Note: the PDK is modified. The flow below ran on IHP SG13G2 with a modified .lib file, in which the cells' delays, pin capacitances and power were randomly rescaled. The results are therefore not those of the original IHP SG13G2. The other PDK files (.lef, .gds, wire RC) are unchanged.

### config.mk
export PLATFORM = ihp-sg13g2
export DESIGN_NAME = wave_player_flat
export DESIGN_NICKNAME = d
export VERILOG_FILES = /design/src/rtl/wave_player_if.sv /design/src/rtl/wave_player.sv /design/src/flat_wrapper.sv
export SDC_FILE = /design/constraint.sdc
export NUM_CORES = 1
export LEC_CHECK = 0
export BUFFER_PORTS_ARGS = -buffer_cell sg13g2_buf_2
export CAP_MARGIN = 0
export CELL_PAD_IN_SITES_DETAIL_PLACEMENT = 0
export CELL_PAD_IN_SITES_GLOBAL_PLACEMENT = 1
export CORE_ASPECT_RATIO = 1.25
export CORE_MARGIN = 22
export CORE_UTILIZATION = 41
export CTS_BUF_LIST = sg13g2_buf_8
export DETAILED_ROUTE_END_ITERATION = 6
export GPL_ROUTABILITY_DRIVEN = 1
export LIB_FILES = /design/modified/sg13g2_stdcell_typ_1p20V_25C.lib
export PLACE_DENSITY_LB_ADDON = 0.1
export SYNTH_ARGS = -nofsm -noshare
export SYNTH_HDL_FRONTEND = slang
export SYNTH_SLANG_ARGS = --single-unit
### constraint.sdc
create_clock -name clk -period 2.4 [get_ports clk]
set_input_delay 0.72 -clock clk [delete_from_list [all_inputs] [get_ports clk]]
set_output_delay 0.72 -clock clk [all_outputs]
set_load 0.05 [all_outputs]
### src/rtl/wave_player_if.sv
// wave_player_if: controller handshake, waveform-memory read port and sample stream of wave_player
//   start/busy/addr_i/wait_i/ctrl_i/qsel_i : entry request from the queue controller
//   mem_en/mem_addr/mem_dout                : waveform memory read port (2-cycle read latency)
//   m_axis_tdata/m_axis_tvalid/gate_o/qsel_o: sample stream toward the DAC datapath
interface wave_player_if #(
    parameter int N = 12,
    parameter int B = 32
);
    logic         start;
    logic         busy;
    logic [31:0]  addr_i;
    logic [31:0]  wait_i;
    logic [7:0]   ctrl_i;
    logic [7:0]   qsel_i;
    logic         mem_en;
    logic [N-1:0] mem_addr;
    logic [B-1:0] mem_dout;
    logic [B-1:0] m_axis_tdata;
    logic         m_axis_tvalid;
    logic         gate_o;
    logic [7:0]   qsel_o;
    modport slave (
        input  start, addr_i, wait_i, ctrl_i, qsel_i, mem_dout,
        output busy, mem_en, mem_addr, m_axis_tdata, m_axis_tvalid, gate_o, qsel_o
    );
    modport master (
        output start, addr_i, wait_i, ctrl_i, qsel_i, mem_dout,
        input  busy, mem_en, mem_addr, m_axis_tdata, m_axis_tvalid, gate_o, qsel_o
    );
endinterface

### src/rtl/wave_player.sv
// wave_player: plays one queue entry (delay, then L samples from base, one-shot or periodic) as a sample stream
//   clk, rstn : clock, asynchronous active-low reset
//   bus       : wave_player_if.slave (controller handshake, memory read port, sample stream)
module wave_player #(
    parameter int N = 12,
    parameter int B = 32
) (
    input  logic         clk,
    input  logic         rstn,
    wave_player_if.slave bus
);
    typedef enum logic [2:0] {IDLE, DELAY, PLAY, DRAIN, LOOP} state_t;
    state_t       r_state;
    logic [N-1:0] r_base;
    logic [N-1:0] r_mem_addr;
    logic [15:0]  r_len;
    logic [15:0]  r_idx;
    logic [31:0]  r_cnt;
    logic         r_per;
    logic         r_oe;
    logic         r_busy;
    logic         r_mem_en;
    logic [1:0]   r_v;
    logic [1:0]   r_e;
    logic [B-1:0] r_tdata;
    logic         r_tvalid;
    logic         r_gate;
    logic [7:0]   r_qsel;
    logic         w_accept;
    logic         w_last;
    assign w_accept = bus.start && (r_state == IDLE || r_state == LOOP);
    assign w_last   = (r_idx == r_len - 16'd1);
    always_ff @(posedge clk or negedge rstn) begin
        if (!rstn) begin
            r_state    <= IDLE;
            r_base     <= '0;
            r_mem_addr <= '0;
            r_len      <= '0;
            r_idx      <= '0;
            r_cnt      <= '0;
            r_per      <= 1'b0;
            r_oe       <= 1'b0;
            r_busy     <= 1'b0;
            r_mem_en   <= 1'b0;
            r_v        <= '0;
            r_e        <= '0;
            r_tdata    <= '0;
            r_tvalid   <= 1'b0;
            r_gate     <= 1'b0;
            r_qsel     <= '0;
        end else begin
            r_tvalid <= 1'b1;
            // valid and output-enable travel with each read so in-flight samples keep their own entry's gating
            r_v      <= {r_v[0], r_mem_en};
            r_e      <= {r_e[0], r_mem_en & r_oe};
            r_gate   <= r_v[1];
            r_tdata  <= r_e[1] ? bus.mem_dout : '0;
            if (w_accept) begin
                r_base     <= bus.addr_i[N-1:0];
                r_mem_addr <= bus.addr_i[N-1:0];
                r_len      <= bus.addr_i[31:16];
                r_per      <= bus.ctrl_i[0];
                r_oe       <= bus.ctrl_i[1];
                r_qsel     <= bus.qsel_i;
                r_idx      <= '0;
                r_busy     <= 1'b1;
                r_mem_en   <= 1'b0;
                if (bus.wait_i != 32'd0) begin
                    r_state <= DELAY;
                    r_cnt   <= bus.wait_i - 32'd1;
                end else if (bus.addr_i[31:16] != 16'd0) begin
                    r_state  <= PLAY;
                    r_mem_en <= 1'b1;
                end else begin
                    r_state <= DRAIN;
                    r_cnt   <= 32'd2;
                end
            end else begin
                case (r_state)
                    DELAY: begin
                        if (r_cnt != 32'd0) begin
                            r_cnt <= r_cnt - 32'd1;
                        end else if (r_len != 16'd0) begin
                            r_state    <= PLAY;
                            r_mem_en   <= 1'b1;
                            r_mem_addr <= r_base;
                        end else begin
                            r_state <= DRAIN;
                            r_cnt   <= 32'd2;
                        end
                    end
                    PLAY, LOOP: begin
                        if (w_last) begin
                            r_idx      <= '0;
                            r_mem_addr <= r_base;
                            if (r_per) begin
                                r_state <= LOOP;
                                r_busy  <= 1'b0;
                            end else begin
                                r_state  <= DRAIN;
                                r_mem_en <= 1'b0;
                                r_cnt    <= 32'd2;
                            end
                        end else begin
                            r_idx      <= r_idx + 16'd1;
                            r_mem_addr <= r_mem_addr + N'(1);
                        end
                    end
                    DRAIN: begin
                        if (r_cnt == 32'd0) begin
                            r_state <= IDLE;
                            r_busy  <= 1'b0;
                        end else begin
                            r_cnt <= r_cnt - 32'd1;
                        end
                    end
                    default: ;
                endcase
            end
        end
    end
    assign bus.busy          = r_busy;
    assign bus.mem_en        = r_mem_en;
    assign bus.mem_addr      = r_mem_addr;
    assign bus.m_axis_tdata  = r_tdata;
    assign bus.m_axis_tvalid = r_tvalid;
    assign bus.gate_o        = r_gate;
    assign bus.qsel_o        = r_qsel;
endmodule

### src/flat_wrapper.sv
// flat-port wrapper written by rule: the top's interface ports become plain ports
module wave_player_flat 
#(
    parameter int N = 12,
    parameter int B = 32
)
  (clk, rstn, bus_start, bus_addr_i, bus_wait_i, bus_ctrl_i, bus_qsel_i, bus_mem_dout, bus_busy, bus_mem_en, bus_mem_addr, bus_m_axis_tdata, bus_m_axis_tvalid, bus_gate_o, bus_qsel_o);
  wave_player_if #(.N(N), .B(B)) bus_i ();
  input  logic clk;
  input  logic rstn;
  input wire logic [$bits(bus_i.start)-1:0] bus_start;
  input wire logic [$bits(bus_i.addr_i)-1:0] bus_addr_i;
  input wire logic [$bits(bus_i.wait_i)-1:0] bus_wait_i;
  input wire logic [$bits(bus_i.ctrl_i)-1:0] bus_ctrl_i;
  input wire logic [$bits(bus_i.qsel_i)-1:0] bus_qsel_i;
  input wire logic [$bits(bus_i.mem_dout)-1:0] bus_mem_dout;
  output wire logic [$bits(bus_i.busy)-1:0] bus_busy;
  output wire logic [$bits(bus_i.mem_en)-1:0] bus_mem_en;
  output wire logic [$bits(bus_i.mem_addr)-1:0] bus_mem_addr;
  output wire logic [$bits(bus_i.m_axis_tdata)-1:0] bus_m_axis_tdata;
  output wire logic [$bits(bus_i.m_axis_tvalid)-1:0] bus_m_axis_tvalid;
  output wire logic [$bits(bus_i.gate_o)-1:0] bus_gate_o;
  output wire logic [$bits(bus_i.qsel_o)-1:0] bus_qsel_o;
  assign bus_i.start = bus_start;
  assign bus_i.addr_i = bus_addr_i;
  assign bus_i.wait_i = bus_wait_i;
  assign bus_i.ctrl_i = bus_ctrl_i;
  assign bus_i.qsel_i = bus_qsel_i;
  assign bus_i.mem_dout = bus_mem_dout;
  assign bus_busy = bus_i.busy;
  assign bus_mem_en = bus_i.mem_en;
  assign bus_mem_addr = bus_i.mem_addr;
  assign bus_m_axis_tdata = bus_i.m_axis_tdata;
  assign bus_m_axis_tvalid = bus_i.m_axis_tvalid;
  assign bus_gate_o = bus_i.gate_o;
  assign bus_qsel_o = bus_i.qsel_o;
  wave_player #(.N(N), .B(B)) u_core (.clk(clk), .rstn(rstn), .bus(bus_i));
endmodule
### ihp-sg13g2_excerpts/config.mk
# Excerpt of ihp-sg13g2/config.mk
# A value set with ?= is a default, which the design's own settings replace.
export DONT_USE_CELLS += \
sg13g2_lgcp_1 \
sg13g2_sighold \
sg13g2_slgcp_1 \
sg13g2_dfrbp_2
export MIN_ROUTING_LAYER    ?= Metal2
export MAX_ROUTING_LAYER    ?= Metal5
### ihp-sg13g2_excerpts/tech.lef
# Excerpt of ihp-sg13g2/lef/sg13g2_tech.lef
LAYER Metal2
  TYPE ROUTING ;
  DIRECTION VERTICAL ;
  PITCH 0.48 ;
  WIDTH 0.20 ;
END Metal2
LAYER Metal3
  TYPE ROUTING ;
  DIRECTION HORIZONTAL ;
  PITCH 0.42 ;
  WIDTH 0.20 ;
END Metal3
LAYER Metal4
  TYPE ROUTING ;
  DIRECTION VERTICAL ;
  PITCH 0.48 ;
  WIDTH 0.20 ;
END Metal4
LAYER Metal5
  TYPE ROUTING ;
  DIRECTION HORIZONTAL ;
  PITCH 0.42 ;
  WIDTH 0.20 ;
END Metal5
# Excerpt of ihp-sg13g2/lef/sg13g2_stdcell.lef
SITE CoreSite
  CLASS CORE ;
  SIZE 0.48 BY 3.78 ;
END CoreSite
### ihp-sg13g2_excerpts/setRC.tcl
# Excerpt of ihp-sg13g2/setRC.tcl
# kohm/um and pF/um, for estimates until the routed wires are extracted.
set_layer_rc -layer Metal2 -resistance 2.53519E-03 -capacitance 1.69121E-04
set_layer_rc -layer Metal3 -resistance 1.54329E-03 -capacitance 1.82832E-04
set_layer_rc -layer Metal4 -resistance 6.31424E-04 -capacitance 1.66454E-04
set_layer_rc -layer Metal5 -resistance 6.84051E-04 -capacitance 8.57431E-05
set_wire_rc -signal -resistance 2.07259E-03 -capacitance 1.73072E-04
set_wire_rc -clock -resistance 2.48603E-03 -capacitance 1.44812E-04
### ihp-sg13g2_excerpts/modified/cells.lib
/* Modified .lib (not the original IHP SG13G2 values) */
/* An excerpt, not the whole library; the values are the modified ones that the flow read. Cells:
   for some kinds of gate, the type with the most instances after synthesis of run 1. Some cells of
   the worst setup path after synthesis of run 1 are included. Some of that path's arcs have their
   delay table, with only the index points near the path's slews and loads. Where several tables fit
   an arc's edges, the slowest sets its delay; tables that set no delay on this path are left out.
   The other tables are samples, cut to their first index points. Other cells, attributes and tables
   are omitted. */
/* /design/modified/sg13g2_stdcell_typ_1p20V_25C.lib (modified) */
library (sg13g2_stdcell_typ_1p20V_25C) {
  delay_model : table_lookup;
  capacitive_load_unit (1,pf);
  leakage_power_unit : "1pW";
  time_unit : "1ns";
  voltage_unit : "1V";
  nom_voltage : 1.2;
  power_lut_template (POWER_7x7ds1) {
    variable_1 : input_transition_time;
    variable_2 : total_output_net_capacitance;
  }
  lu_table_template (TIMING_DELAY_7x7ds1) {
    variable_1 : input_net_transition;
    variable_2 : total_output_net_capacitance;
  }
  power_lut_template (passive_POWER_7x1ds1) {
    variable_1 : input_transition_time;
  }
  cell (sg13g2_a22oi_1) {
    area : 10.8486;
    cell_leakage_power : 101.371;
    pin (Y) {
      direction : "output";
      function : "!((A1*A2)+(B1*B2))";
      timing () {
        related_pin : "A1";
        timing_sense : negative_unate;
        timing_type : combinational;
        cell_rise (TIMING_DELAY_7x7ds1) {
          index_1 ("0.0186, 0.0966");
          index_2 ("0.001, 0.0234");
          values ( \
            "0.0427195, 0.146585", \
            "0.0648021, 0.172896" \
          );
        }
      }
    }
    pin (A1) {
      direction : "input";
      capacitance : 0.00288636;
      rise_capacitance : 0.00286493;
      fall_capacitance : 0.00290778;
    }
    pin (A2) {
      direction : "input";
      capacitance : 0.00287899;
      rise_capacitance : 0.00292677;
      fall_capacitance : 0.00283123;
    }
    pin (B1) {
      direction : "input";
      capacitance : 0.00282522;
      rise_capacitance : 0.0029528;
      fall_capacitance : 0.00269765;
    }
    pin (B2) {
      direction : "input";
      capacitance : 0.00280431;
      rise_capacitance : 0.00286327;
      fall_capacitance : 0.00274536;
    }
  }
  cell (sg13g2_and2_1) {
    area : 9.072;
    cell_leakage_power : 88.0704;
    pin (X) {
      direction : "output";
      function : "(A*B)";
    }
    pin (A) {
      direction : "input";
      capacitance : 0.00322905;
      rise_capacitance : 0.00323135;
      fall_capacitance : 0.00322674;
    }
    pin (B) {
      direction : "input";
      capacitance : 0.00322087;
      rise_capacitance : 0.00328866;
      fall_capacitance : 0.00315308;
    }
  }
  cell (sg13g2_and3_1) {
    area : 12.7008;
    pin (X) {
      direction : "output";
      function : "(A*B*C)";
      timing () {
        related_pin : "A";
        timing_sense : positive_unate;
        timing_type : combinational;
        cell_fall (TIMING_DELAY_7x7ds1) {
          index_1 ("0.0186, 0.0966, 0.174");
          index_2 ("0.001, 0.0234, 0.039");
          values ( \
            "0.0705874, 0.137311, 0.17826", \
            "0.111204, 0.17965, 0.220721", \
            "0.137243, 0.207636, 0.248858" \
          );
        }
      }
    }
    pin (A) {
      direction : "input";
      capacitance : 0.00322036;
      rise_capacitance : 0.00321132;
      fall_capacitance : 0.00322939;
    }
    pin (B) {
      direction : "input";
      capacitance : 0.0031933;
      rise_capacitance : 0.00324679;
      fall_capacitance : 0.00313981;
    }
    pin (C) {
      direction : "input";
      capacitance : 0.00320355;
      rise_capacitance : 0.00327229;
      fall_capacitance : 0.0031348;
    }
  }
  cell (sg13g2_buf_1) {
    area : 7.2576;
    cell_leakage_power : 83.8409;
    pin (X) {
      direction : "output";
      function : "A";
    }
    pin (A) {
      direction : "input";
      capacitance : 0.00298767;
      rise_capacitance : 0.0030264;
      fall_capacitance : 0.00294895;
    }
  }
  cell (sg13g2_buf_4) {
    area : 14.5152;
    pin (X) {
      direction : "output";
      function : "A";
      timing () {
        related_pin : "A";
        timing_sense : positive_unate;
        timing_type : combinational;
        cell_fall (TIMING_DELAY_7x7ds1) {
          index_1 ("0.0186, 0.0966");
          index_2 ("0.001, 0.0936");
          values ( \
            "0.0643179, 0.130445", \
            "0.10284, 0.170007" \
          );
        }
      }
    }
    pin (A) {
      direction : "input";
      capacitance : 0.00488684;
      rise_capacitance : 0.00509414;
      fall_capacitance : 0.00467955;
    }
  }
  cell (sg13g2_dfrbpq_1) {
    area : 48.9888;
    cell_leakage_power : 219.522;
    pin (Q) {
      direction : "output";
      function : "IQ";
      timing () {
        related_pin : "CLK";
        timing_sense : non_unate;
        timing_type : rising_edge;
        cell_rise (TIMING_DELAY_7x7ds1) {
          index_1 ("0.0186, 0.0966");
          index_2 ("0.001, 0.0234, 0.039");
          values ( \
            "0.12505, 0.177245, 0.211898", \
            "0.155106, 0.207762, 0.242507" \
          );
        }
      }
    }
    pin (CLK) {
      direction : "input";
      capacitance : 0.00310204;
      rise_capacitance : 0.00332567;
      fall_capacitance : 0.00284114;
      internal_power () {
        rise_power (passive_POWER_7x1ds1) {
          index_1 ("0.0186, 0.0966");
          values ( \
            "0.0186691, 0.0180162" \
          );
        }
      }
    }
    pin (D) {
      direction : "input";
      capacitance : 0.00158997;
      rise_capacitance : 0.00157867;
      fall_capacitance : 0.00160129;
    }
    pin (RESET_B) {
      direction : "input";
      capacitance : 0.00569706;
      rise_capacitance : 0.00570818;
      fall_capacitance : 0.00568779;
    }
    ff (IQ,IQN) {
      clear : "RESET_B'";
      clocked_on : "CLK";
      next_state : "D";
    }
  }
  cell (sg13g2_inv_1) {
    area : 5.4432;
    cell_leakage_power : 40.9521;
    pin (Y) {
      direction : "output";
      function : "!(A)";
      timing () {
        related_pin : "A";
        timing_sense : negative_unate;
        timing_type : combinational;
        cell_rise (TIMING_DELAY_7x7ds1) {
          index_1 ("0.0186, 0.0966, 0.174");
          index_2 ("0.001, 0.0234");
          values ( \
            "0.0189195, 0.0781051", \
            "0.0366467, 0.117189", \
            "0.0455026, 0.148148" \
          );
        }
      }
    }
    pin (A) {
      direction : "input";
      capacitance : 0.00286745;
      rise_capacitance : 0.0029192;
      fall_capacitance : 0.00281571;
    }
  }
  cell (sg13g2_mux2_1) {
    area : 18.144;
    cell_leakage_power : 204.461;
    pin (X) {
      direction : "output";
      function : "(!S*A0)+(S*A1)";
      timing () {
        related_pin : "S";
        timing_sense : negative_unate;
        timing_type : combinational;
        when : "(A0 * !A1)";
        cell_fall (TIMING_DELAY_7x7ds1) {
          index_1 ("0.0186, 0.0966");
          index_2 ("0.001, 0.0234");
          values ( \
            "0.198208, 0.292698", \
            "0.245949, 0.340336" \
          );
        }
      }
      internal_power () {
        related_pin : "S";
        rise_power (POWER_7x7ds1) {
          index_1 ("0.0186, 0.0966, 0.174");
          index_2 ("0.001, 0.0234");
          values ( \
            "0.0127982, 0.0133349", \
            "0.0126695, 0.0131789", \
            "0.0126255, 0.0130351" \
          );
        }
      }
    }
    pin (A0) {
      direction : "input";
      capacitance : 0.00291958;
      rise_capacitance : 0.00296416;
      fall_capacitance : 0.00287498;
    }
    pin (A1) {
      direction : "input";
      capacitance : 0.00302884;
      rise_capacitance : 0.00307325;
      fall_capacitance : 0.00298444;
    }
    pin (S) {
      direction : "input";
      capacitance : 0.00530283;
      rise_capacitance : 0.00535142;
      fall_capacitance : 0.00525423;
    }
  }
  cell (sg13g2_nand2_1) {
    area : 7.2576;
    cell_leakage_power : 67.4338;
    pin (Y) {
      direction : "output";
      function : "!(A*B)";
    }
    pin (A) {
      direction : "input";
      capacitance : 0.00300137;
      rise_capacitance : 0.00304475;
      fall_capacitance : 0.00295799;
    }
    pin (B) {
      direction : "input";
      capacitance : 0.00309724;
      rise_capacitance : 0.00321987;
      fall_capacitance : 0.00297461;
    }
  }
  cell (sg13g2_nand2_2) {
    area : 10.8864;
    pin (Y) {
      direction : "output";
      function : "!(A*B)";
      timing () {
        related_pin : "A";
        timing_sense : negative_unate;
        timing_type : combinational;
        cell_rise (TIMING_DELAY_7x7ds1) {
          index_1 ("0.0186, 0.0966");
          index_2 ("0.001, 0.0468");
          values ( \
            "0.019627, 0.0832254", \
            "0.037413, 0.124178" \
          );
        }
      }
    }
    pin (A) {
      direction : "input";
      capacitance : 0.00581528;
      rise_capacitance : 0.00591159;
      fall_capacitance : 0.00571899;
    }
    pin (B) {
      direction : "input";
      capacitance : 0.00594166;
      rise_capacitance : 0.0061904;
      fall_capacitance : 0.00569291;
    }
  }
  cell (sg13g2_nor2_1) {
    area : 7.2576;
    cell_leakage_power : 67.9973;
    pin (Y) {
      direction : "output";
      function : "!(A+B)";
    }
    pin (A) {
      direction : "input";
      capacitance : 0.00361841;
      rise_capacitance : 0.00358449;
      fall_capacitance : 0.00365232;
    }
    pin (B) {
      direction : "input";
      capacitance : 0.00347368;
      rise_capacitance : 0.0035614;
      fall_capacitance : 0.00338595;
    }
  }
  cell (sg13g2_nor4_2) {
    area : 21.7728;
    pin (Y) {
      direction : "output";
      function : "!(A+B+C+D)";
      timing () {
        related_pin : "C";
        timing_sense : negative_unate;
        timing_type : combinational;
        cell_rise (TIMING_DELAY_7x7ds1) {
          index_1 ("0.0966, 0.174, 0.3294");
          index_2 ("0.001, 0.0468");
          values ( \
            "0.126682, 0.431892", \
            "0.144188, 0.458609", \
            "0.169298, 0.512744" \
          );
        }
      }
    }
    pin (A) {
      direction : "input";
      capacitance : 0.00685307;
      rise_capacitance : 0.0067739;
      fall_capacitance : 0.00693223;
    }
    pin (B) {
      direction : "input";
      capacitance : 0.00680342;
      rise_capacitance : 0.00678277;
      fall_capacitance : 0.00682405;
    }
    pin (C) {
      direction : "input";
      capacitance : 0.00674975;
      rise_capacitance : 0.00678318;
      fall_capacitance : 0.00671632;
    }
    pin (D) {
      direction : "input";
      capacitance : 0.00658542;
      rise_capacitance : 0.00680523;
      fall_capacitance : 0.00636562;
    }
  }
  cell (sg13g2_o21ai_1) {
    area : 9.072;
    cell_leakage_power : 53.1888;
    pin (Y) {
      direction : "output";
      function : "!((A1+A2)*B1)";
      timing () {
        related_pin : "A1";
        timing_sense : negative_unate;
        timing_type : combinational;
        cell_rise (TIMING_DELAY_7x7ds1) {
          index_1 ("0.0186, 0.0966");
          index_2 ("0.001, 0.0234, 0.039");
          values ( \
            "0.0574837, 0.192319, 0.284646", \
            "0.0819995, 0.220188, 0.312758" \
          );
        }
      }
      internal_power () {
        related_pin : "B1";
        rise_power (POWER_7x7ds1) {
          index_1 ("0.0186, 0.0966, 0.174");
          index_2 ("0.001, 0.0234, 0.039");
          values ( \
            "0.00212315, 0.002767, 0.00275744", \
            "0.00193088, 0.00247109, 0.00251995", \
            "0.00211677, 0.00228974, 0.00246069" \
          );
        }
      }
    }
    pin (A1) {
      direction : "input";
      capacitance : 0.00313554;
      rise_capacitance : 0.00322169;
      fall_capacitance : 0.0030494;
    }
    pin (A2) {
      direction : "input";
      capacitance : 0.00310676;
      rise_capacitance : 0.00328061;
      fall_capacitance : 0.0029329;
    }
    pin (B1) {
      direction : "input";
      capacitance : 0.00298496;
      rise_capacitance : 0.00306865;
      fall_capacitance : 0.00290127;
    }
  }
  cell (sg13g2_or4_1) {
    area : 14.5152;
    cell_leakage_power : 112.939;
    pin (X) {
      direction : "output";
      function : "(A+B+C+D)";
      timing () {
        related_pin : "A";
        timing_sense : positive_unate;
        timing_type : combinational;
        cell_rise (TIMING_DELAY_7x7ds1) {
          index_1 ("0.0186, 0.0966, 0.174");
          index_2 ("0.001, 0.0234, 0.039");
          values ( \
            "0.10065, 0.204415, 0.27025", \
            "0.164839, 0.268376, 0.334234", \
            "0.209195, 0.314572, 0.38019" \
          );
        }
      }
    }
    pin (A) {
      direction : "input";
      capacitance : 0.00287251;
      rise_capacitance : 0.00288713;
      fall_capacitance : 0.00285789;
    }
    pin (B) {
      direction : "input";
      capacitance : 0.00277184;
      rise_capacitance : 0.0028108;
      fall_capacitance : 0.00273289;
    }
    pin (C) {
      direction : "input";
      capacitance : 0.00273547;
      rise_capacitance : 0.00279206;
      fall_capacitance : 0.0026789;
    }
    pin (D) {
      direction : "input";
      capacitance : 0.00264434;
      rise_capacitance : 0.00276009;
      fall_capacitance : 0.00252859;
    }
  }
  cell (sg13g2_tiehi) {
    area : 7.2576;
    cell_leakage_power : 30.775;
    pin (L_HI) {
      direction : "output";
      function : "1";
    }
  }
  cell (sg13g2_xor2_1) {
    area : 14.5152;
    cell_leakage_power : 136.765;
    pin (X) {
      direction : "output";
      function : "(A^B)";
      timing () {
        related_pin : "A";
        timing_sense : non_unate;
        timing_type : combinational;
        cell_rise (TIMING_DELAY_7x7ds1) {
          index_1 ("0.0186, 0.0966, 0.174");
          index_2 ("0.001, 0.0234");
          values ( \
            "0.0651861, 0.21164", \
            "0.096947, 0.248381", \
            "0.116384, 0.279309" \
          );
        }
      }
    }
    pin (A) {
      direction : "input";
      capacitance : 0.00574527;
      rise_capacitance : 0.00581365;
      fall_capacitance : 0.00567688;
    }
    pin (B) {
      direction : "input";
      capacitance : 0.00513561;
      rise_capacitance : 0.00521677;
      fall_capacitance : 0.00505445;
    }
  }
}
The following results are with the modified .lib, not the original.
* The excerpt's cells in the synthesized netlist of run 1
Instances and area:
- dfrbpq_1 | number 141, area 6907.4 um^2
- o21ai_1 | number 130, area 1179.4 um^2
- and2_1 | number 58, area 526.2 um^2
- nand2_1 | number 44, area 319.3 um^2
- inv_1 | number 43, area 234.1 um^2
- nor2_1 | number 41, area 297.6 um^2
- buf_1 | number 36, area 261.3 um^2
- mux2_1 | number 31, area 562.5 um^2
- a22oi_1 | number 31, area 336.3 um^2
- xor2_1 | number 20, area 290.3 um^2
- or4_1 | number 8, area 116.1 um^2
- and3_1 | number 7, area 88.9 um^2
- buf_4 | number 5, area 72.6 um^2
- nor4_2 | number 3, area 65.3 um^2
- nand2_2 | number 2, area 21.8 um^2
- tiehi | number 1, area 7.3 um^2
- types not in the excerpt (17) | number 250, area 2658.1 um^2
- all cells | number 851, area 13944.3 um^2

* Cell delays on the worst setup path before layout of run 1
OpenSTA, ideal clock, no wires.
Launch: path kind input to register, input arrival 0.7200 ns
Arc by arc:
- nor4_1 | timing arc A->Y, edge in and out fall->rise, input slew 0.0000 ns, load capacitance 0.0148 pF, cell delay 0.3011 ns, output arrival 1.0211 ns
- nand4_1 | timing arc C->Y, edge in and out rise->fall, input slew 0.3326 ns, load capacitance 0.0133 pF, cell delay 0.2546 ns, output arrival 1.2757 ns
- nor4_2 | timing arc C->Y, edge in and out fall->rise, input slew 0.1951 ns, load capacitance 0.0177 pF, cell delay 0.2635 ns, output arrival 1.5392 ns
- nand4_1 | timing arc B->Y, edge in and out rise->fall, input slew 0.2426 ns, load capacitance 0.0060 pF, cell delay 0.1667 ns, output arrival 1.7059 ns
- and3_1 | timing arc A->X, edge in and out fall->fall, input slew 0.1234 ns, load capacitance 0.0047 pF, cell delay 0.1316 ns, output arrival 1.8374 ns
- buf_4 | timing arc A->X, edge in and out fall->fall, input slew 0.0343 ns, load capacitance 0.0330 pF, cell delay 0.0950 ns, output arrival 1.9324 ns
- nand2_2 | timing arc A->Y, edge in and out fall->rise, input slew 0.0412 ns, load capacitance 0.0115 pF, cell delay 0.0409 ns, output arrival 1.9733 ns
- buf_8 | timing arc A->X, edge in and out rise->rise, input slew 0.0487 ns, load capacitance 0.0316 pF, cell delay 0.0850 ns, output arrival 2.0583 ns
- mux2_1 | timing arc S->X, edge in and out rise->fall, input slew 0.0314 ns, load capacitance 0.0016 pF, cell delay 0.2086 ns, output arrival 2.2668 ns
At the end point: arrival time 2.2668 ns, required time 2.2984 ns, slack 0.0315 ns

The following results are with the modified .lib, not the original.
==> results of run 1 <==
==> cell type report <==
type	instances	area, sq um	share of cell area
Clock inverter	13	70.8	0.00410
Inverter	43	234	0.0136
Clock buffer	49	1160	0.0670
Sequential cell	141	6910	0.400
Multi-Input combinational cell	616	6370	0.369
Tie cell	1	7.26	0.000421
Timing Repair Buffer	290	2510	0.146
==> registers in the layout, summed over array words and instances, names as in the netlist, 2 cells and up <==
signal	count
u_core.r_cnt	32
u_core.r_idx	16
u_core.r_v	2
u_core.bus.m_axis_tdata	32
u_core.bus.mem_addr	12
u_core.r_base	12
u_core.r_state	3
u_core.r_len	16
u_core.r_e	2
u_core.bus.qsel_o	8
==> how the worst max path moves through the flow <==
stage,cells after the start,end
floorplan,9,u_core.r_cnt[0]$_DFFE_PN0P_
global placement,11,u_core.r_cnt[23]$_DFFE_PN0P_
detailed placement,11,u_core.r_cnt[23]$_DFFE_PN0P_
CTS,11,u_core.r_idx[4]$_DFFE_PN0P_
global route,9,u_core.bus.mem_addr[1]$_DFFE_PN0P_
finish,11,u_core.r_cnt[23]$_DFFE_PN0P_
==> routing by layer <==
metal | up-vias | track usage | part of all wire
Metal1 | 3724 | - | -
Metal2 | 3215 | 0.218 | 0.56
Metal3 | 102 | 0.119 | 0.42
Metal4 | 0 | 0 | 0.019
Metal5 | - | 0 | 0
==> placed cells by master (no fill, tap or decap), drive strengths merged, types with 15 or more instances in the layout <==
master  netlist  final
nand2        46     46
inv          43     56
a22oi        31     31
a21oi        29     29
dfrbpq      141    141
xor2         20     20
o21ai       130    130
and2         58     58
xnor2        15     15
nor4         19     19
mux2         31     31
nor2b        19     19
nand3        17     17
nand2b       28     28
nand4        24     24
nor2         43     43
buf          50    339
a21o         20     20
nor3         35     35
==> where the power goes <==
part / internal, mW / switching, mW
logic: 0.106 / 0.0798
clock network: 2.40 / 0.883
registers: 5.23 / 0.000119
total: 7.73 / 0.963
==> logic make-up after synthesis <==
logic type / Yosys count / share of synthesized area
mux: 31 / 0.0403
compound gates: 221 / 0.157
simple gates: 329 / 0.223
buf+inv: 93 / 0.0476
xor+xnor: 35 / 0.0364
other cells: 1 / 0.000520
flops: 141 / 0.495
==> synth_stat cells, types with 8 or more instances <==
cell type,number,share of area
buf_2,8,0.0052
nand4_1,24,0.019
dfrbpq_1,141,0.50
xor2_1,20,0.021
nor2_1,41,0.021
buf_1,36,0.019
xnor2_1,15,0.016
a221oi_1,11,0.011
inv_1,43,0.017
nand3_1,17,0.011
or4_1,8,0.0083
o21ai_1,130,0.085
nor3_1,35,0.023
nand3b_1,8,0.0073
nor2b_1,19,0.012
nand2_1,44,0.023
a21o_1,20,0.018
nor4_1,16,0.012
a22oi_1,31,0.024
a21oi_1,29,0.019
and2_1,58,0.038
mux2_1,31,0.040
nand2b_1,28,0.018
==> timing repair <==
action	in CTS	in global routing
endpoints found under the setup margin	0	3
hold buffers	0	0
setup buffers	0	2
resized for setup	0	0
==> metrics, run 1 <==
Slowest-stage cell, CP=or4_1; RSZ-0062 raised after global routing=false; max-fanout violation count=1; reg-to-reg slack, setup=220 ps; Hold Path Stages=0; Max stage delay on crit path=320 ps; number of global-route vias before repair=between 7000 and 8000; register bit total from synthesis=141; Die Wd=209 microns; Hold EP=u_core.r_e[1]$_DFF_PN0_; worst path required time=2640 ps; crit path from=bus_wait_i[13]; critical path capture point type=flip-flop; Worst Skew=6.74 ps; WL Metal2=17.9 mm; CTS Root Cell=buf_8; final wirelength=31.8 mm; Overall Global Routing Usage=0.0812; Metal3 wire len=13.4 mm; Skew-Pair Late Insertion Delay=between 300 and 400 ps; vias=7041; Max-Cap Viols=0; Final Hold Fails=0; GP Congestion=0.574; syn avg cell area=about 16 sq um; Post-Layout Cell Count=1153; fraction of layout instances using a drive strength above 1=0.211; TritonCTS Buffers=49; utilization after layout=0.513; hold_ws=152 ps; sequential fraction of the synthesis area=0.495; worst hold-check path type=flip-flop to flip-flop; Final Critical Period=2210 ps; Wirelength per Cell=between 20 and 30 microns; critical path class=primary input to flip-flop; Final ANT Viol Nets=0; VDD IR max=0.0103 V; # setup viols final=0; drt initial violations=260; clk buf depth=3; mapped cell area=13900 sq um; syn_nets=966; Syn Inst Count=about 850; initial core utilization=0.415; detailed placer's ending HPWL=25.1 mm; worst path buffer plus inverter count=3; first-pass GRT wire length=49.2 mm; failing checks=fanout limit; remaining global-route overflow=0; delay-heaviest family, CP=simple AND/OR/NAND/NOR gates; Final WS setup=~190 ps; design area=17300 sq um; Slew Viols, Final=0; setup TNS=0 ps; die area=52300 sq um; outcome=finished, violations left; actual slew at the worst max-slew pin=a little over 400 ps; core area=33600 sq um; largest net degree at the start of global routing=17; arrival time at the worst endpoint=2450 ps; Reg2Reg Capture Point=u_core.bus.mem_addr[0]$_DFFE_PN0P_; port bufs=160; DRC Markers=0; DR WL Metal4=618 microns; Worst-path clk slew=30 ps; row count=54; routed vias/inst=a little over 6; min-delay src=u_core.r_e[0]$_DFF_PN0_; # clock sinks=141; CP Max Fanout=8; worst slack at placement=-188 ps; fillers=1970; Top FF cell, synth=dfrbpq_1; Startpoint Class=primary input; Pwr Total=8.70 mW; # H-tree levels=5; Worst R2R Path Depth=9; area grow syn2layout=23.7%; static leakage=roughly 620 nW; final period utilization=0.921; nets=1257; Fmax achieved=0.452 GHz; TritonRoute pass-1 iters=4; Post-Place Cells=1089; initial antenna violation count=0; number of tapcells=0; Slew HR=0.836; Cell Area, Placed=around 16000 sq um; Distinct cells, synth=33; # diodes=0; crit-path cells=buf_2 -> or4_1 -> or3_1 -> nor4_2 -> nand4_1 -> and3_1 -> buf_4 -> buf_4 -> o21ai_1 -> nor2_1 -> o21ai_1; worst r2r src=u_core.r_cnt[4]$_DFFE_PN0P_; TritonCTS clock tree=built; Warnings, synthesis=1; total I/O pin count=171; Pwr Density=504 nW/um^2; Die Span Y=250 microns
No activity file was read; power rests on OpenSTA's default activity.
==> inputs of run 2 (changes only) <==
Clock period 2.4 ns to 1.9 ns, I/O delays scaled along.
The following results are with the modified .lib, not the original.
==> run 2 against run 1 <==
Net effect:
- the flow finishes with violations (fanout limit, setup timing)
- clock skew rose by 5.9 ps
- largest power group unchanged
- first-iteration DRC count up 32%
- critical path depth shrank 3
- register-to-register slack lost 220 ps
- die area unchanged
- routed wire length rose by 0.33%
- largest cell class unchanged
- power rose by 27%
- utilization is 4.0 points higher
- sequential power rose by 26%
==> metrics, run 2 (synthesized netlist as in run 1, its figures left out) <==
outcome=finished, violations left; failing checks=fanout limit, setup timing; fillers=between 1500 and 2000; delay-heaviest family, CP=simple AND/OR/NAND/NOR gates; drt initial violations=344; CTS Root Cell=buf_8; RSZ-0062 raised after global routing=true; Final Hold Fails=0; Slowest-stage cell, CP=or4_1; Final ANT Viol Nets=0; # diodes=0; arrival time at the worst endpoint=2160 ps; static leakage=584 nW; critical path class=primary input to flip-flop; TritonRoute pass-1 iters=4; Die Span Y=250 microns; detailed placer's ending HPWL=25.3 mm; number of hold buffers added after cts=0; Die Wd=roughly 210 microns; Skew-Pair Late Insertion Delay=340 ps; design area=18600 sq um; TritonCTS clock tree=built; fraction of layout instances using a drive strength above 1=0.237; die area=52300 sq um; Pwr Density=592 nW/um^2; area grow syn2layout=33.5%; Final Critical Period=around 1900 ps; critical path capture point type=flip-flop; initial antenna violation count=0; worst path buffer plus inverter count=1; number of tapcells=0; first-pass GRT wire length=about 49 mm; Max stage delay on crit path=320 ps; clk buf depth=3; nets=1371; # setup viols final=2; commonest non-fill, non-tap cell in the layout=buf_2; worst path required time=2140 ps; initial core utilization=0.415; final period utilization=1.01; TritonCTS Buffers=49; total I/O pin count=between 150 and 200; final wirelength=32.0 mm; routed vias/inst=approximately 5.8; Final WS setup=-22.9 ps; CP Max Fanout=6; max-fanout violation count=1; remaining global-route overflow=0; most frequent cells in the layout=buf_2, buf_1, dfrbpq_1; core area=roughly 34000 sq um; Cell Area, Placed=16900 sq um; Fmax achieved=0.520 GHz; GP Congestion=0.579; Max-Cap Viols=0; worst slack at placement=-438 ps; worst hold-check path type=flip-flop to flip-flop; Overall Global Routing Usage=0.0802; Slew Viols, Final=0; VDD IR max=0.00461 V; # H-tree levels=5; Worst Skew=12.7 ps; Wirelength per Cell=25.2 microns; actual slew at the worst max-slew pin=327 ps; largest net degree at the start of global routing=17; number of global-route vias before repair=7470; row count=54; Startpoint Class=primary input; # clock sinks=141; Worst-path clk slew=30 ps; DRC Markers=0; vias=7368; Slew HR=0.870; crit-path cells=buf_16 -> or4_1 -> or3_1 -> nor4_2 -> nand4_1 -> and3_2 -> nand2_2 -> mux2_1; port bufs=160
## run 2: per-stage QoR
stage	util	TNS [ps]	hold slack (ps)	instances	power, mW
after floorplan	-	-7420	146	851	6.70
after global placement	0.502	-16260	148	1188	6.91
after detailed placement	0.502	-17690	148	1188	6.92
after CTS	0.543	-51.8	156	1257	11.1
after global routing	0.554	-6110	161	1267	11.2
final	0.554	-26.8	155	1267	11.0
## run 2: worst paths after layout
| check | start | to | slack [ps] | depth (start not counted) |
|---|---|---|---|---|
| max | bus_wait_i[13] | u_core.r_cnt[0]$_DFFE_PN0P_ | -20 | 8 |
| min in group asynchronous | rstn | u_core.r_cnt[5]$_DFFE_PN0P_ | 480 | 1 |
| max reg2reg | u_core.r_len[11]$_DFFE_PN0P_ | u_core.bus.mem_addr[1]$_DFFE_PN0P_ | 0 | 10 |
| max in group asynchronous | rstn | u_core.bus.m_axis_tdata[7]$_DFF_PN0_ | 920 | 3 |
| min reg2reg | u_core.r_v[1]$_DFF_PN0_ | u_core.bus.gate_o$_DFF_PN0_ | 160 | 0 |
| min | u_core.r_v[1]$_DFF_PN0_ | u_core.bus.gate_o$_DFF_PN0_ | 160 | 0 |
## run 2: cell type report
| type | instances | area [sq um] | share of cell area |
|---|---|---|---|
| Inverter | 43 | 234 | 0.0126 |
| Clock buffer | 49 | 1160 | 0.0621 |
| Tie cell | 1 | 7.26 | 0.000390 |
| Clock inverter | 13 | 70.8 | 0.00380 |
| Timing Repair Buffer | 404 | 3720 | 0.200 |
| Sequential cell | 141 | 6910 | 0.371 |
| Multi-Input combinational cell | 616 | 6520 | 0.350 |
## run 2: repair_timing
action | 4_1_cts | 5_1_grt
setup buffers | 8 | 11
gates resized for setup | 17 | 37
pin swaps | 19 | 29
endpoints found under the setup margin | 59 | 61
gates cloned | 0 | 0
## run 2: where the power goes
part,internal (mW),switching [mW]
Clock,3.03,1.11
Combinational,0.159,0.105
Sequential,6.60,0.000149
## run 2: per-layer routing
metal	GRT usage	vias up	part of all wire	wire (microns)
Metal5	0	-	0	0
Metal3	0.124	94	0.43	13700
Metal4	0.000427	0	0.018	567
Metal1	-	3956	-	-
Metal2	0.207	3318	0.55	17700
==> inputs of run 3 (changes only) <==
--- a/config.mk
+++ b/config.mk
@@ -13,3 +13,3 @@
 export CORE_MARGIN = 22
-export CORE_UTILIZATION = 41
+export CORE_UTILIZATION = 48
 export CTS_BUF_LIST = sg13g2_buf_8
==> constraint.sdc (replaced) <==
create_clock -name clk -period 2.4 [get_ports clk]
set_input_delay 0.36 -clock clk [delete_from_list [all_inputs] [get_ports clk]]
set_output_delay 0.36 -clock clk [all_outputs]
set_load 0.05 [all_outputs]
The following results are with the modified .lib, not the original.
==> run 3 against run 2 <==
Net effect:
- the flow finishes with violations (fanout limit)
- utilization increased by 4.0 points
- hold slack got worse by 0.61 ps
- sequential cell count unchanged
- count of clock-buffer cells in the layout unchanged
- clock power decreased by 21%
- final area decreased by 8.3%
- combinational power decreased by 32%
- critical endpoint is now u_core.bus.mem_addr[6]$_DFFE_PN0P_
- highest routed layer unchanged
==> metrics, run 3 (synthesized netlist as in run 1, its figures left out) <==
outcome=finished, violations left; failing checks=fanout limit; remaining global-route overflow=0; Pint=7.73 mW; largest net degree at the start of global routing=17; Slew Viols, Final=0; Startpoint Class=flip-flop; number of hold buffers added after cts=0; Clock power frac=0.378; routed vias/inst=6.41; Final WS setup=275 ps; utilization after layout=0.594; # setup viols final=0; Die Span Y=roughly 230 microns; worst slack at placement=about 74 ps; Max-Cap Viols=0; drt initial violations=approximately 400; GP Congestion=0.632; first-pass GRT wire length=49.6 mm; core area=28800 sq um; Skew-Pair Late Insertion Delay=350 ps; vias=7226; area grow syn2layout=22.4%; WL Metal2=about 18 mm; Max stage delay on crit path=390 ps; Final Hold Fails=0; register area=approximately 6900 sq um; nets=1231; final wirelength=32.3 mm; fraction of layout instances using a drive strength above 1=0.211; VDD IR max=0.0137 V; Metal3 wire len=13.1 mm; port bufs=160; reg-to-reg slack, setup=roughly 270 ps; critical path class=flip-flop to flip-flop; arrival time at the worst endpoint=2370 ps; die area=46100 sq um; Slew HR=0.863; Seq pwr share=0.602; Final Critical Period=~2100 ps; number of tapcells=0; Worst Skew=13.6 ps; TritonRoute pass-1 iters=4; TritonCTS clock tree=built; Pwr Density=a little over 500 nW/um^2; DRC Markers=0; initial antenna violation count=0; crit-path cells=nor4_1 -> and4_1 -> nand4_1 -> or3_1 -> o21ai_1 -> buf_1 -> a21o_1 -> and3_1; commonest non-fill, non-tap cell in the layout=buf_2; # clock sinks=141; worst path required time=2650 ps; Die Wd=196 microns; Wirelength per Cell=28.7 microns; hold_ws=155 ps; CTS Root Cell=buf_8; critical path capture point type=flip-flop; Sw Ratio=0.111; Slowest-stage cell, CP=or3_1; worst hold-check path type=flip-flop to flip-flop; share of power burned in combinational logic=0.021; # diodes=0; TritonCTS Buffers=49; static leakage=465 nW; Psw=0.962 mW; RSZ-0062 raised after global routing=false; max-fanout violation count=1; clk buf depth=3; final period utilization=0.886; Overall Global Routing Usage=0.0927; fillers=1550; # H-tree levels=5; DR WL Metal4=approximately 890 microns; Worst-path clk slew=~30 ps; CP Max Fanout=6; Final ANT Viol Nets=0; most frequent cells in the layout=buf_2, dfrbpq_1, o21ai_1; initial core utilization=0.485; Fmax achieved=0.470 GHz; detailed placer's ending HPWL=25.8 mm; row count=50; setup TNS=0 ps; Multi-input gate area=6370 sq um; setup repair bufs after CTS=0; number of global-route vias before repair=a little over 7000; total I/O pin count=171; actual slew at the worst max-slew pin=roughly 340 ps
## run 3: cell types whose count changed in the layout (fill, tap and decap cells not counted), sizes merged
| cell | change |
|---|---|
| buf | -140 |
## run 3: layout make-up
cell class	count	share of cell area
Tie cell	1	0.000425
Clock inverter	13	0.00415
Inverter	43	0.0137
Timing Repair Buffer	264	0.136
Sequential cell	141	0.405
Multi-Input combinational cell	616	0.373
Clock buffer	49	0.0677
## run 3: final timing paths
path,from,to,cells after the start
worst max-delay path,u_core.r_cnt[4]$_DFFE_PN0P_,u_core.bus.mem_addr[6]$_DFFE_PN0P_,8
worst min-delay path,u_core.r_v[1]$_DFF_PN0_,u_core.bus.gate_o$_DFF_PN0_,0
worst max register to register,u_core.r_cnt[4]$_DFFE_PN0P_,u_core.bus.mem_addr[6]$_DFFE_PN0P_,8
worst min register to register,u_core.r_v[1]$_DFF_PN0_,u_core.bus.gate_o$_DFF_PN0_,0
max in group asynchronous,rstn,u_core.r_len[10]$_DFFE_PN0P_,4
min in group asynchronous,rstn,u_core.bus.qsel_o[1]$_DFFE_PN0P_,1
## run 3: power groups by stage
stage / Combinational [mW] / Clock, mW / Sequential [mW]
2_1_floorplan: 0.0247 / 0 / 5.28
3_5_place_dp: 0.180 / 0 / 5.27
4_1_cts: 0.181 / 3.31 / 5.23
6_report: 0.180 / 3.28 / 5.23
3_3_place_gp: 0.176 / 0 / 5.27
5_1_grt: 0.193 / 3.43 / 5.22
## run 3: worst max-delay path, delay by kind of cell (launching register included)
kind                   cells  cell delay [ps]
DFF                        1              150
AOI/OAI and AO/OA          2              350
and+or+nand+nor            5             1330
buffers and inverters      1              210
## run 3: routing by layer
| metal | up-vias | GRT usage | share of wire |
|---|---|---|---|
| Metal1 | 3671 | - | - |
| Metal2 | 3369 | 0.254 | 0.57 |
| Metal3 | 186 | 0.130 | 0.41 |
| Metal4 | 0 | 0.00136 | 0.028 |
| Metal5 | - | 0 | 0 |
## run 3: timing repair
action | 4_1_cts | 5_1_grt
resized for setup | 0 | 0
endpoints found under the hold margin | 0 | 0
endpoints found under the setup margin | 0 | 9
## run 3: metrics by stage
stage | area [sq um] | cells | power (mW)
floorplan | 13900 | 851 | 5.30
global placement | 15800 | 1065 | 5.45
detailed placement | 15800 | 1065 | 5.45
CTS | 17100 | 1127 | 8.71
global route | 17100 | 1127 | 8.85
finish | 17100 | 1127 | 8.69
